--- src/rtl/tcam_pkg.sv ---
// tcam_pkg: shared FSM state encoding, TCAM entry field layout helpers and clog2
// for the TCAM lookup controller.
package tcam_pkg;

    typedef enum logic [1:0] {IDLE, SCAN, DRAIN, RESULT} state_e;

    function automatic int clog2(input int n);
        int r = 0;
        while ((1 << r) < n) r++;
        return r;
    endfunction

    // Entry layout is {valid, mask[KW-1:0], value[KW-1:0]}.
    function automatic int valid_bit(input int kw);
        return 2 * kw;
    endfunction

    function automatic int mask_msb(input int kw);
        return 2 * kw - 1;
    endfunction

    function automatic int mask_lsb(input int kw);
        return kw;
    endfunction

    function automatic int value_msb(input int kw);
        return kw - 1;
    endfunction

endpackage

--- src/rtl/tcam_entry_match.sv ---
// tcam_entry_match: combinational ternary match of one entry against a key;
// a mask bit of 1 means the corresponding key bit is compared.
module tcam_entry_match
    import tcam_pkg::*;
#(
    parameter int KEY_WIDTH = 32
) (
    input  logic [2*KEY_WIDTH:0]  entry_i,
    input  logic [KEY_WIDTH-1:0]  key_i,
    output logic                  match_o
);
    localparam int VB   = valid_bit(KEY_WIDTH);
    localparam int MMSB = mask_msb(KEY_WIDTH);
    localparam int MLSB = mask_lsb(KEY_WIDTH);
    localparam int VMSB = value_msb(KEY_WIDTH);

    assign match_o = entry_i[VB] && (((key_i ^ entry_i[VMSB:0]) & entry_i[MMSB:MLSB]) == '0);
endmodule

--- src/rtl/tcam_lookup_ctrl.sv ---
// tcam_lookup_ctrl: scans a TCAM table held in two RAM channels (even/odd entries) and
// reports the lowest matching index. Define TCAM_LKUP_EARLY_EXIT_EN to stop at the first hit pair.
module tcam_lookup_ctrl
    import tcam_pkg::*;
#(
    parameter int KEY_WIDTH  = 32,
    parameter int ENTRY_NUM  = 16,
    parameter int RD_LATENCY = 1,
    localparam int AW = clog2(ENTRY_NUM),
    localparam int EW = 2 * KEY_WIDTH + 1
) (
    input  logic                 clk,
    input  logic                 rst_n,
    input  logic                 key_valid,
    input  logic [KEY_WIDTH-1:0] key,
    output logic                 key_ready,
    output logic                 rd_en_b,
    output logic                 rd_en_c,
    output logic [AW-1:0]        rd_addr_b,
    output logic [AW-1:0]        rd_addr_c,
    output logic                 regce_b,
    output logic                 regce_c,
    input  logic [EW-1:0]        rd_data_b,
    input  logic [EW-1:0]        rd_data_c,
    output logic                 res_valid,
    input  logic                 res_ready,
    output logic                 res_hit,
    output logic [AW-1:0]        res_index
);
    state_e                state_q, state_d;
    logic [KEY_WIDTH-1:0]  key_q, key_d;
    logic [AW-1:0]         iss_q, iss_d;
    logic [AW-1:0]         cmp_q, cmp_d;
    logic [AW-1:0]         idx_q, idx_d;
    logic                  hit_q, hit_d;
    logic [RD_LATENCY-1:0] pipe_q, pipe_d;
    logic [1:0]            drn_q, drn_d;
    logic                  match_b, match_c, cmp_v, scan;

    tcam_entry_match #(.KEY_WIDTH(KEY_WIDTH)) u_match_b (
        .entry_i (rd_data_b),
        .key_i   (key_q),
        .match_o (match_b)
    );

    tcam_entry_match #(.KEY_WIDTH(KEY_WIDTH)) u_match_c (
        .entry_i (rd_data_c),
        .key_i   (key_q),
        .match_o (match_c)
    );

    assign scan  = state_q == SCAN;
    // pipe_q[RD_LATENCY-1] marks the cycle the data for an issued pair is on rd_data_*
    assign cmp_v = pipe_q[RD_LATENCY-1] && (scan || state_q == DRAIN);

    always_comb begin
        state_d = state_q;
        key_d   = key_q;
        iss_d   = iss_q;
        cmp_d   = cmp_q;
        idx_d   = idx_q;
        hit_d   = hit_q;
        drn_d   = drn_q;
        pipe_d  = (pipe_q << 1) | RD_LATENCY'(scan);
        if (state_q == IDLE && key_valid) begin
            state_d = SCAN;
            key_d   = key;
            iss_d   = '0;
            cmp_d   = '0;
            idx_d   = '0;
            hit_d   = 1'b0;
        end
        if (scan) begin
            iss_d = iss_q + 1'b1;
            if (iss_q == AW'(ENTRY_NUM / 2 - 1)) begin
                state_d = DRAIN;
                drn_d   = '0;
            end
        end
        if (state_q == DRAIN) begin
            drn_d = drn_q + 1'b1;
            if (drn_q == 2'(RD_LATENCY - 1)) state_d = RESULT;
        end
        if (cmp_v) begin
            cmp_d = cmp_q + 1'b1;
            if (!hit_q && (match_b || match_c)) begin
                hit_d = 1'b1;
                idx_d = match_b ? (cmp_q << 1) : ((cmp_q << 1) | AW'(1));
`ifdef TCAM_LKUP_EARLY_EXIT_EN
                state_d = RESULT;
                pipe_d  = '0;
`endif
            end
        end
        if (state_q == RESULT && res_ready) state_d = IDLE;
    end

    always_ff @(posedge clk or negedge rst_n) begin
        if (!rst_n) begin
            state_q <= IDLE;
            key_q   <= '0;
            iss_q   <= '0;
            cmp_q   <= '0;
            idx_q   <= '0;
            hit_q   <= 1'b0;
            pipe_q  <= '0;
            drn_q   <= '0;
        end else begin
            state_q <= state_d;
            key_q   <= key_d;
            iss_q   <= iss_d;
            cmp_q   <= cmp_d;
            idx_q   <= idx_d;
            hit_q   <= hit_d;
            pipe_q  <= pipe_d;
            drn_q   <= drn_d;
        end
    end

    assign key_ready = state_q == IDLE;
    assign rd_en_b   = scan;
    assign rd_en_c   = scan;
    assign rd_addr_b = scan ? (iss_q << 1) : '0;
    assign rd_addr_c = scan ? ((iss_q << 1) | AW'(1)) : '0;
    assign regce_b   = 1'b1;
    assign regce_c   = 1'b1;
    assign res_valid = state_q == RESULT;
    assign res_hit   = res_valid && hit_q;
    assign res_index = res_valid ? idx_q : '0;
endmodule
--- config.mk ---
export PLATFORM = asap7
export DESIGN_NAME = tcam_lookup_ctrl
export DESIGN_NICKNAME = d
export VERILOG_FILES = /design/src/rtl/tcam_pkg.sv /design/src/rtl/tcam_entry_match.sv /design/src/rtl/tcam_lookup_ctrl.sv
export SDC_FILE = /design/constraint.sdc
export NUM_CORES = 1
export LEC_CHECK = 0
export BUFFER_PORTS_ARGS = -buffer_cell BUFx2_ASAP7_75t_R
export CORE_MARGIN = 0.75
export CORE_UTILIZATION = 35
export CORNER = BC
export CTS_BUF_LIST = BUFx8_ASAP7_75t_R BUFx16f_ASAP7_75t_R
export CTS_CLUSTER_DIAMETER = 20
export DETAILED_ROUTE_END_ITERATION = 10
export SLEW_MARGIN = 5
export SYNTH_ARGS = -nofsm -noshare
export SYNTH_HDL_FRONTEND = slang
export SYNTH_SLANG_ARGS = --single-unit
--- constraint.sdc ---
# times in ps, capacitances in fF
create_clock -name clk -period 610 [get_ports clk]
set_input_delay 61 -clock clk [delete_from_list [all_inputs] [get_ports clk]]
set_output_delay 61 -clock clk [all_outputs]
set_load 2 [all_outputs]
Yosys cells after proc, flatten, opt, wreduce, memory -nomap -nowiden
Cells that the tools add are included.
- bitwise logic cells: 4
- equal/unequal tests: 4
- add/subtract/negate cells: 3
- reductions and logical operators: 19
- muxes and demuxes: 22
- operator list (kind ; count):
    $and A32 B32 Y32 ; 2
    $logic_not A32 Y1 ; 2
    $xor A32 B32 Y32 ; 2
    $mux W4 ; 9
    $mux W2 ; 9
    $add A4 B1 Y4 const B ; 2
    $reduce_bool A2 Y1 ; 4
    $logic_and A1 B1 Y1 ; 7
    $eq A2 B2 Y1 const B ; 2
    $eq A4 B3 Y1 const B ; 1
    $logic_not A2 Y1 ; 2
    $mux W1 ; 4
    $add A2 B1 Y2 const B ; 1
    $eq A2 B1 Y1 const B ; 1
    $logic_or A1 B1 Y1 ; 2
    $reduce_and A2 Y1 ; 1
    $logic_not A1 Y1 ; 1
- register bits: 50
- input port bits: 166
- logic and storage cells: 60

Depth between registers and ports, before layout
Gate-level depths: netlist of the first run.
- word-level depth: 8
- depth in mapped cells: 7

By module
From an unflattened synthesis of the first run, not the netlist that was laid out.
- cell total of the unflattened synthesis: 344
- area, all modules: 50.039 um^2
- modules (own cells, without submodules) (module ; sequential area each (um^2) ; area each (um^2) ; cells each ; times used):
    tcam_lookup_ctrl ; 18.575 ; 34.205 ; 236 ; 1
    tcam_entry_match ; 0.000 ; 7.917 ; 54 ; 2

Worst setup path after synthesis of the first run
Ideal clock, no wire load.
- kind: input-to-reg
- start point: input port rd_data_c[13]
- end point: register idx_q[1]
- setup time: 14.7 ps
- arrival time: 204.9 ps
- path buffers: 0
- stages: 6
- path slack: 390.4 ps
- data required time: 595.3 ps
- path through: XNOR2x1 -> AO222x2 -> OR5x1 -> OR4x2 -> NAND2x1 -> AO21x2
- cells in the longest elaborated chain, start to end: 8
- RTL lines (what ; RTL line ; text):
    start: declaration ; tcam_lookup_ctrl.sv:24 ; input logic [EW-1:0] rd_data_c,
    $xor A32 B32 Y32 ; tcam_entry_match.sv:17 ; assign match_o = entry_i[VB] && (((key_i ^ entry_i[VMSB:0]) & entry_i[MMSB:MLSB]) == '0);
    $and A32 B32 Y32 ; tcam_entry_match.sv:17 ;
    $logic_not A32 Y1 ; tcam_entry_match.sv:17 ;
    $logic_and A1 B1 Y1 ; tcam_entry_match.sv:17 ;
    $logic_or A1 B1 Y1 ; tcam_lookup_ctrl.sv:86 ; if (!hit_q && (match_b || match_c)) begin
    $logic_and A1 B1 Y1 ; tcam_lookup_ctrl.sv:86 ;
    $mux W4 ; tcam_lookup_ctrl.sv:86 ;
    $mux W4 ; tcam_lookup_ctrl.sv:84 ; if (cmp_v) begin
    via idx_d[1] ; tcam_lookup_ctrl.sv:34 ; logic [AW-1:0] idx_q, idx_d;
    end signal: assignment ; tcam_lookup_ctrl.sv:113 ; idx_q <= idx_d;
    end: declaration ; tcam_lookup_ctrl.sv:34 ;
The timed path passes the listed nets, and every way through them passes these cells.
A chain may end at the register's enable or synchronous reset.

Worst setup path after layout of the first run
- start point: register state_q[0]
- end point: output port rd_en_c
- cells in the longest elaborated chain, start to end: 1
- RTL lines (what ; RTL line ; text):
    start: declaration ; tcam_lookup_ctrl.sv:30 ; state_e state_q, state_d;
    start signal: assignment ; tcam_lookup_ctrl.sv:109 ; state_q <= state_d;
    $eq A2 B1 Y1 ; tcam_lookup_ctrl.sv:52 ; assign scan = state_q == SCAN;
    end: declaration ; tcam_lookup_ctrl.sv:18 ; output logic rd_en_c,
No other way between the ends.

==> results of run 1 <==
==> how the worst min path moves through the flow <==
stage	start	to	slack, ps	depth (start not counted)
after floorplan	rst_n	cmp_q[0]	44	0
after global placement	drn_q[1]	drn_q[1]	50	1
after detailed placement	drn_q[1]	drn_q[1]	49	1
after CTS	res_ready	state_q[1]	28	2
after global routing	res_ready	state_q[1]	28	2
final	res_ready	state_q[1]	28	2
==> cells in the mapped netlist, types with 6 or more instances <==
cell type | instances | area (µm²)
AND2x2 | 8 | 0.6998
XNOR2x2 | 60 | 9.623
NOR2x1 | 36 | 3.149
AND3x1 | 8 | 0.6998
XNOR2x1 | 7 | 1.225
INVx1 | 21 | 0.9185
NAND2x1 | 6 | 0.5249
OR3x1 | 6 | 0.5249
AO22x1 | 28 | 3.674
AO21x1 | 43 | 3.762
BUFx2 | 16 | 1.166
DFFASRHQNx1 | 49 | 18.57
==> area by class of cell <==
cell class	instances	area, µm²	share of cell area
Inverter	21	0.9185	0.01400
Multi-Input combinational cell	230	27.06	0.4124
Sequential cell	49	18.57	0.2831
Tie cell	52	2.274	0.03467
Clock inverter	3	0.2041	0.003111
Clock buffer	5	0.8748	0.01333
Tap cell	86	2.508	0.03822
Timing Repair Buffer	181	13.19	0.2011
==> kinds of logic after synthesis <==
kind of cell              after synthesis
xor gates and xnor gates               67
AOI/OAI and AO/OA                      83
other                                   2
buffers and inverters                  38
DFF                                    49
and+or+nand+nor                        80
==> cell usage in the layout, fill, tap and decap left out, types with 8 or more instances in the layout <==
cell	instances
BUFx2	181
XNOR2x2	60
TIEHIx1	51
DFFASRHQNx1	49
AO21x1	43
NOR2x1	36
AO22x1	28
INVx1	21
AND2x2	8
==> layer usage <==
layer  part of all wire  routed length [µm]  global-route usage
M7                    0                   0                   0
M6                    0                   0                   0
M5                0.070                  92             0.04338
M4                 0.13                 171             0.04454
M3                 0.43                 558              0.1646
M2                 0.37                 488              0.2003
==> power by group <==
part           switching, mW  leakage [nW]  internal (mW)  total [mW]
Combinational          0.143          28.2          0.270       0.413
Sequential            0.0771          5.57          0.193       0.270
Clock                 0.0433         0.892         0.0395      0.0828
Total                  0.263          34.6          0.502       0.766
==> stage by stage <==
step / setup WS, ps / hold slack, ps / util
final: 345.5 / 28.29 / 0.4845
after global routing: 337.1 / 28.17 / 0.4845
after CTS: 345.5 / 28.05 / 0.4845
after detailed placement: 366.6 / 49.40 / 0.4765
after global placement: 369.3 / 49.61 / 0.4765
after floorplan: 390.4 / 44.10 / -
==> sequential cells by signal, indices dropped and copies added, names as in the netlist <==
name,cells
cmp_q,3
pipe_q,1
hit_q,1
state_q,2
iss_q,4
key_q,32
idx_q,4
drn_q,2
==> flow_metrics.py, run 1 <==
metrics = {
    "setup_path": {
        "regToRegSetupSlack_ps": 357,
        "critical_path_depth": 4,
        "critical_path.top_delay_family": "buffers and inverters",
        "worstPathMaxFanout": 7,
        "crit_arrival_ps": 204,
        "worst_setup_path_end_kind": "output port",
        "path_class": "reg2out",
        "cp.buffers_inverters": 3,
        "slowest_stage": "DFFASRHQNx1",
        "required_ps": 549,
        "path_cells": "INVx1 -> NAND2x1 -> INVx1 -> BUFx2",
        "cpPeakStageDelay_ps": 58,
        "worstSetupStartpointType": "flip-flop",
        "crit_path_frequent_cell": "INVx1",
        "rr_endpoint": "key_q[19]",
        "crit_end": "rd_en_c",
        "startpoint": "state_q[0]",
        "r2r_cells": 3,
        "r2r-start": "state_q[1]",
    },
    "finish": {
        "final_cells": 627,
        "area_growth_pct": 36.86,
        "nets": 706,
        "fill_cells": 748,
        "antenna_cells": 0,
        "drive_gt1_frac": 0.5083,
        "post-route-cell-area_um2": 65.61,
    },
    "synthesis": {
        "synth_xor_area_frac": 0.2263,
        "syn_area_um2": 47.94,
        "avgSynthCellArea_um2": 0.1503,
        "synth_cells": 319,
        "yosys.area_share.simple": 0.1527,
        "yosysWarnings": 1,
        "synth_compound_area_frac": 0.1852,
        "ys_types": 26,
        "synth_comb_area_leader": "XOR/XNOR gates",
        "ys_ff_latch": 49,
        "yosys_most_used_dff": "DFFASRHQNx1",
        "seq_area_frac_synth": 0.3875,
        "synth_fa_ha_area_frac": 0,
        "synthArstFlopShare": 1.000,
    },
    "drt": {
        "drc": 0,
        "dr.pass1.iters": 4,
        "ant_nets": 0,
        "drtIter0Drc": 89,
        "vias": 3926,
        "viasPerCell": 6.262,
        "wirelength_mm": 1.310,
        "wl_per_cell_um": 2.089,
    },
    "clock_network": {
        "postCtsHoldBufs": 0,
        "post_cts_resized": 0,
        "cts_tree": "built",
        "clockRootBuffer": "BUFx8",
        "cts_made_buffers": 5,
        "cts_max_path_buffers": 2,
        "cts.clk_slew.worst_paths_ps": 14,
        "clock_tree.htree_level_count": 2,
        "clk_latency_ps": 40,
        "post-cts-setup-buffers": 0,
        "clkSinkCount": 49,
    },
    "global_route": {
        "grt_pass1_wl_mm": 1.968,
        "first_global_vias": 3842,
        "grtUsageTotal": 0.09139,
        "grt_max_degree": 65,
        "overflow": 0,
    },
    "sta": {
        "min_period_ps": 264.5,
        "fin_setup_tns_ps": 0,
        "max_clock_freq_mhz": 3781,
        "grt_setup_unrepaired": "false",
        "tightest_slew_ps": 254.7,
        "relSlewSlack": 0.2040,
        "finalHoldViolations": 0,
        "setup_viol_count_final": 0,
        "slew_violations": 0,
        "fin_crit_sh": 0.4336,
        "fin_worst_skew_ps": 3.512,
    },
    "floorplan": {
        "die_h_um": 13.20,
        "dieArea_um2": 174.3,
        "num_io_pins": 185,
        "rows": 43,
        "die_w_um": 13.20,
        "start_util": 0.3540,
        "placeableCoreArea_um2": 135.4,
    },
    "power": {
        "p_total_mw": 0.7657,
        "power.leakage_nw": 34.63,
        "ir_worst_vdd_v": 0.003169,
        "power_density_mw_per_mm2": 11670,
    },
    "outcome": {
        "status": "completed",
    },
    "placed_design": {
        "place_inst": 619,
        "post-dp-hpwl_mm": 1.070,
        "place.port_buffers": 181,
        "routabilityCongestion": 0.5943,
        "dpl-instance-area_um2": 64.53,
    },
    "min_path": {
        "hold_path_class": "in2reg",
    },
    "run": {
        "maxCapViolCount": 0,
    },
}
No activity file was read; power rests on OpenSTA's default activity.
==> inputs of run 2 (changes only) <==
==> constraint.sdc (replaced) <==
# times in ps, capacitances in fF
create_clock -name clk -period 268 [get_ports clk]
set_input_delay 26.8 -clock clk [delete_from_list [all_inputs] [get_ports clk]]
set_output_delay 26.8 -clock clk [all_outputs]
set_load 2 [all_outputs]
==> flow_metrics.py, run 2 (synthesis gave the netlist of run 1 again) <==
metrics = {
    "sta": {
        "tightest_slew_ps": 174.3,
        "min_period_ps": 230.0,
        "fin_setup_tns_ps": 0,
        "finalHoldViolations": 0,
        "fin_worst_skew_ps": 2.790,
        "whs_ps": 0.4509,
        "relSlewSlack": 0.4555,
        "max_clock_freq_mhz": 4348,
        "fin_crit_sh": 0.8582,
        "slew_violations": 0,
        "setup_viol_count_final": 0,
        "grt_setup_unrepaired": "false",
    },
    "power": {
        "ir_worst_vdd_v": 0.007186,
        "clkPwrFrac": 0.113,
        "power_density_mw_per_mm2": 26440,
        "seq_power_share": 0.343,
        "switching_share": 0.3403,
        "p_comb_frac": 0.544,
        "p_switching_mw": 0.5985,
        "power.leakage_nw": 35.42,
        "intPower_mw": 1.160,
    },
    "clock_network": {
        "post-cts-setup-buffers": 0,
        "cts.clk_slew.worst_paths_ps": 15,
        "clkSinkCount": 49,
        "cts_max_path_buffers": 2,
        "clk_latency_ps": 38,
        "cts_tree": "built",
        "cts_made_buffers": 5,
        "post_cts_resized": 0,
        "postCtsHoldBufs": 1,
        "clockRootBuffer": "BUFx8",
        "clock_tree.htree_level_count": 2,
    },
    "setup_path": {
        "worst_setup_path_end_kind": "output port",
        "path_class": "reg2out",
        "crit_arrival_ps": 203,
        "worstPathMaxFanout": 7,
        "worstSetupStartpointType": "flip-flop",
        "required_ps": 241,
    },
    "global_route": {
        "grtUsageTotal": 0.09229,
        "grt_max_degree": 50,
        "overflow": 0,
        "grt_pass1_wl_mm": 2.005,
        "first_global_vias": 3991,
    },
    "floorplan": {
        "placeableCoreArea_um2": 135.4,
        "rows": 43,
        "die_w_um": 13.20,
        "num_io_pins": 185,
        "die_h_um": 13.20,
        "start_util": 0.3540,
        "dieArea_um2": 174.3,
    },
    "finish": {
        "seq_area_um2": 18.57,
        "drive_gt1_frac": 0.5145,
        "area_growth_pct": 38.75,
        "top_register": "key_q",
        "mostFrequentLayoutCells": "BUFx2, XNOR2x2, TIEHIx1",
        "post-route-cell-area_um2": 66.51,
        "largest_reg_flops": 32,
        "fill_cells": 687,
        "antenna_cells": 0,
        "final_common_cell": "BUFx2",
        "multiInputGateArea_um2": 27.06,
        "reg_top3": "key_q (32), idx_q (4), iss_q (4)",
        "nets": 715,
    },
    "drt": {
        "ant_nets": 0,
        "wl_per_cell_um": 2.093,
        "wirelength_mm": 1.331,
        "vias": 3991,
        "dr.pass1.iters": 4,
        "viasPerCell": 6.275,
        "drtIter0Drc": 58,
        "drc": 0,
    },
    "run": {
        "maxCapViolCount": 0,
    },
    "placed_design": {
        "routabilityCongestion": 0.5981,
        "place.port_buffers": 181,
        "dpl-instance-area_um2": 64.91,
        "post-dp-hpwl_mm": 1.112,
    },
    "outcome": {
        "status": "completed",
    },
    "min_path": {
        "hold_path_class": "in2reg",
    },
}
[run 2: changes by cell type in the layout (fill, tap and decap cells not counted), sizes merged]
cell	before	now
BUF	186	196
INV	24	23
[run 2: layout make-up]
cell class,count,share of cell area
Sequential cell,49,0.2793
Tie cell,52,0.03420
Tap cell,86,0.03770
Multi-Input combinational cell,230,0.4068
Timing Repair Buffer,190,0.2107
Clock buffer,6,0.01578
Clock inverter,2,0.001754
Inverter,21,0.01381
[run 2: worst max-delay path: stages, from the launching register on]
cell	delay [ps]
DFFASRHQNx1	59
INVx1	23
NAND2x1	31
INVx1	27
BUFx2	23
[run 2: final timing paths]
check,depth (start not counted),start,endpoint,slack (ps)
worst max-delay path,4,state_q[0],rd_en_c,38
worst min-delay path,2,key[16],key_q[16],0.5
worst max register to register,6,key_q[6],idx_q[2],38
min in group asynchronous,1,rst_n,iss_q[1],18
worst min register to register,1,drn_q[1],drn_q[1],50
max in group asynchronous,1,rst_n,key_q[24],214
[run 2: routing by layer]
metal | part of all wire | wire [µm] | GRT usage | up-vias
M7 | 0 | 0 | 0 | -
M6 | 0 | 0 | 0 | 0
M5 | 0.080 | 107 | 0.04839 | 0
M4 | 0.12 | 159 | 0.03885 | 105
M3 | 0.43 | 569 | 0.1690 | 314
M2 | 0.37 | 495 | 0.2009 | 2093
M1 | - | - | - | 1479
[run 2: metrics by stage]
stage	cells	setup slack (ps)	util	total power, mW
after floorplan	369	52.62	-	1.404
after global placement	622	46.39	0.4793	1.559
final	636	38.00	0.4912	1.759
after global routing	636	28.64	0.4912	1.822
after CTS	631	39.30	0.4885	1.767
after detailed placement	622	43.87	0.4793	1.566
[run 2: power by group through the flow]
stage / Sequential [mW] / Clock (mW) / Combinational, mW
6_report: 0.604 / 0.198 / 0.957
5_1_grt: 0.615 / 0.209 / 0.997
4_1_cts: 0.607 / 0.202 / 0.958
3_5_place_dp: 0.612 / 0 / 0.954
3_3_place_gp: 0.609 / 0 / 0.949
2_1_floorplan: 0.588 / 0 / 0.816
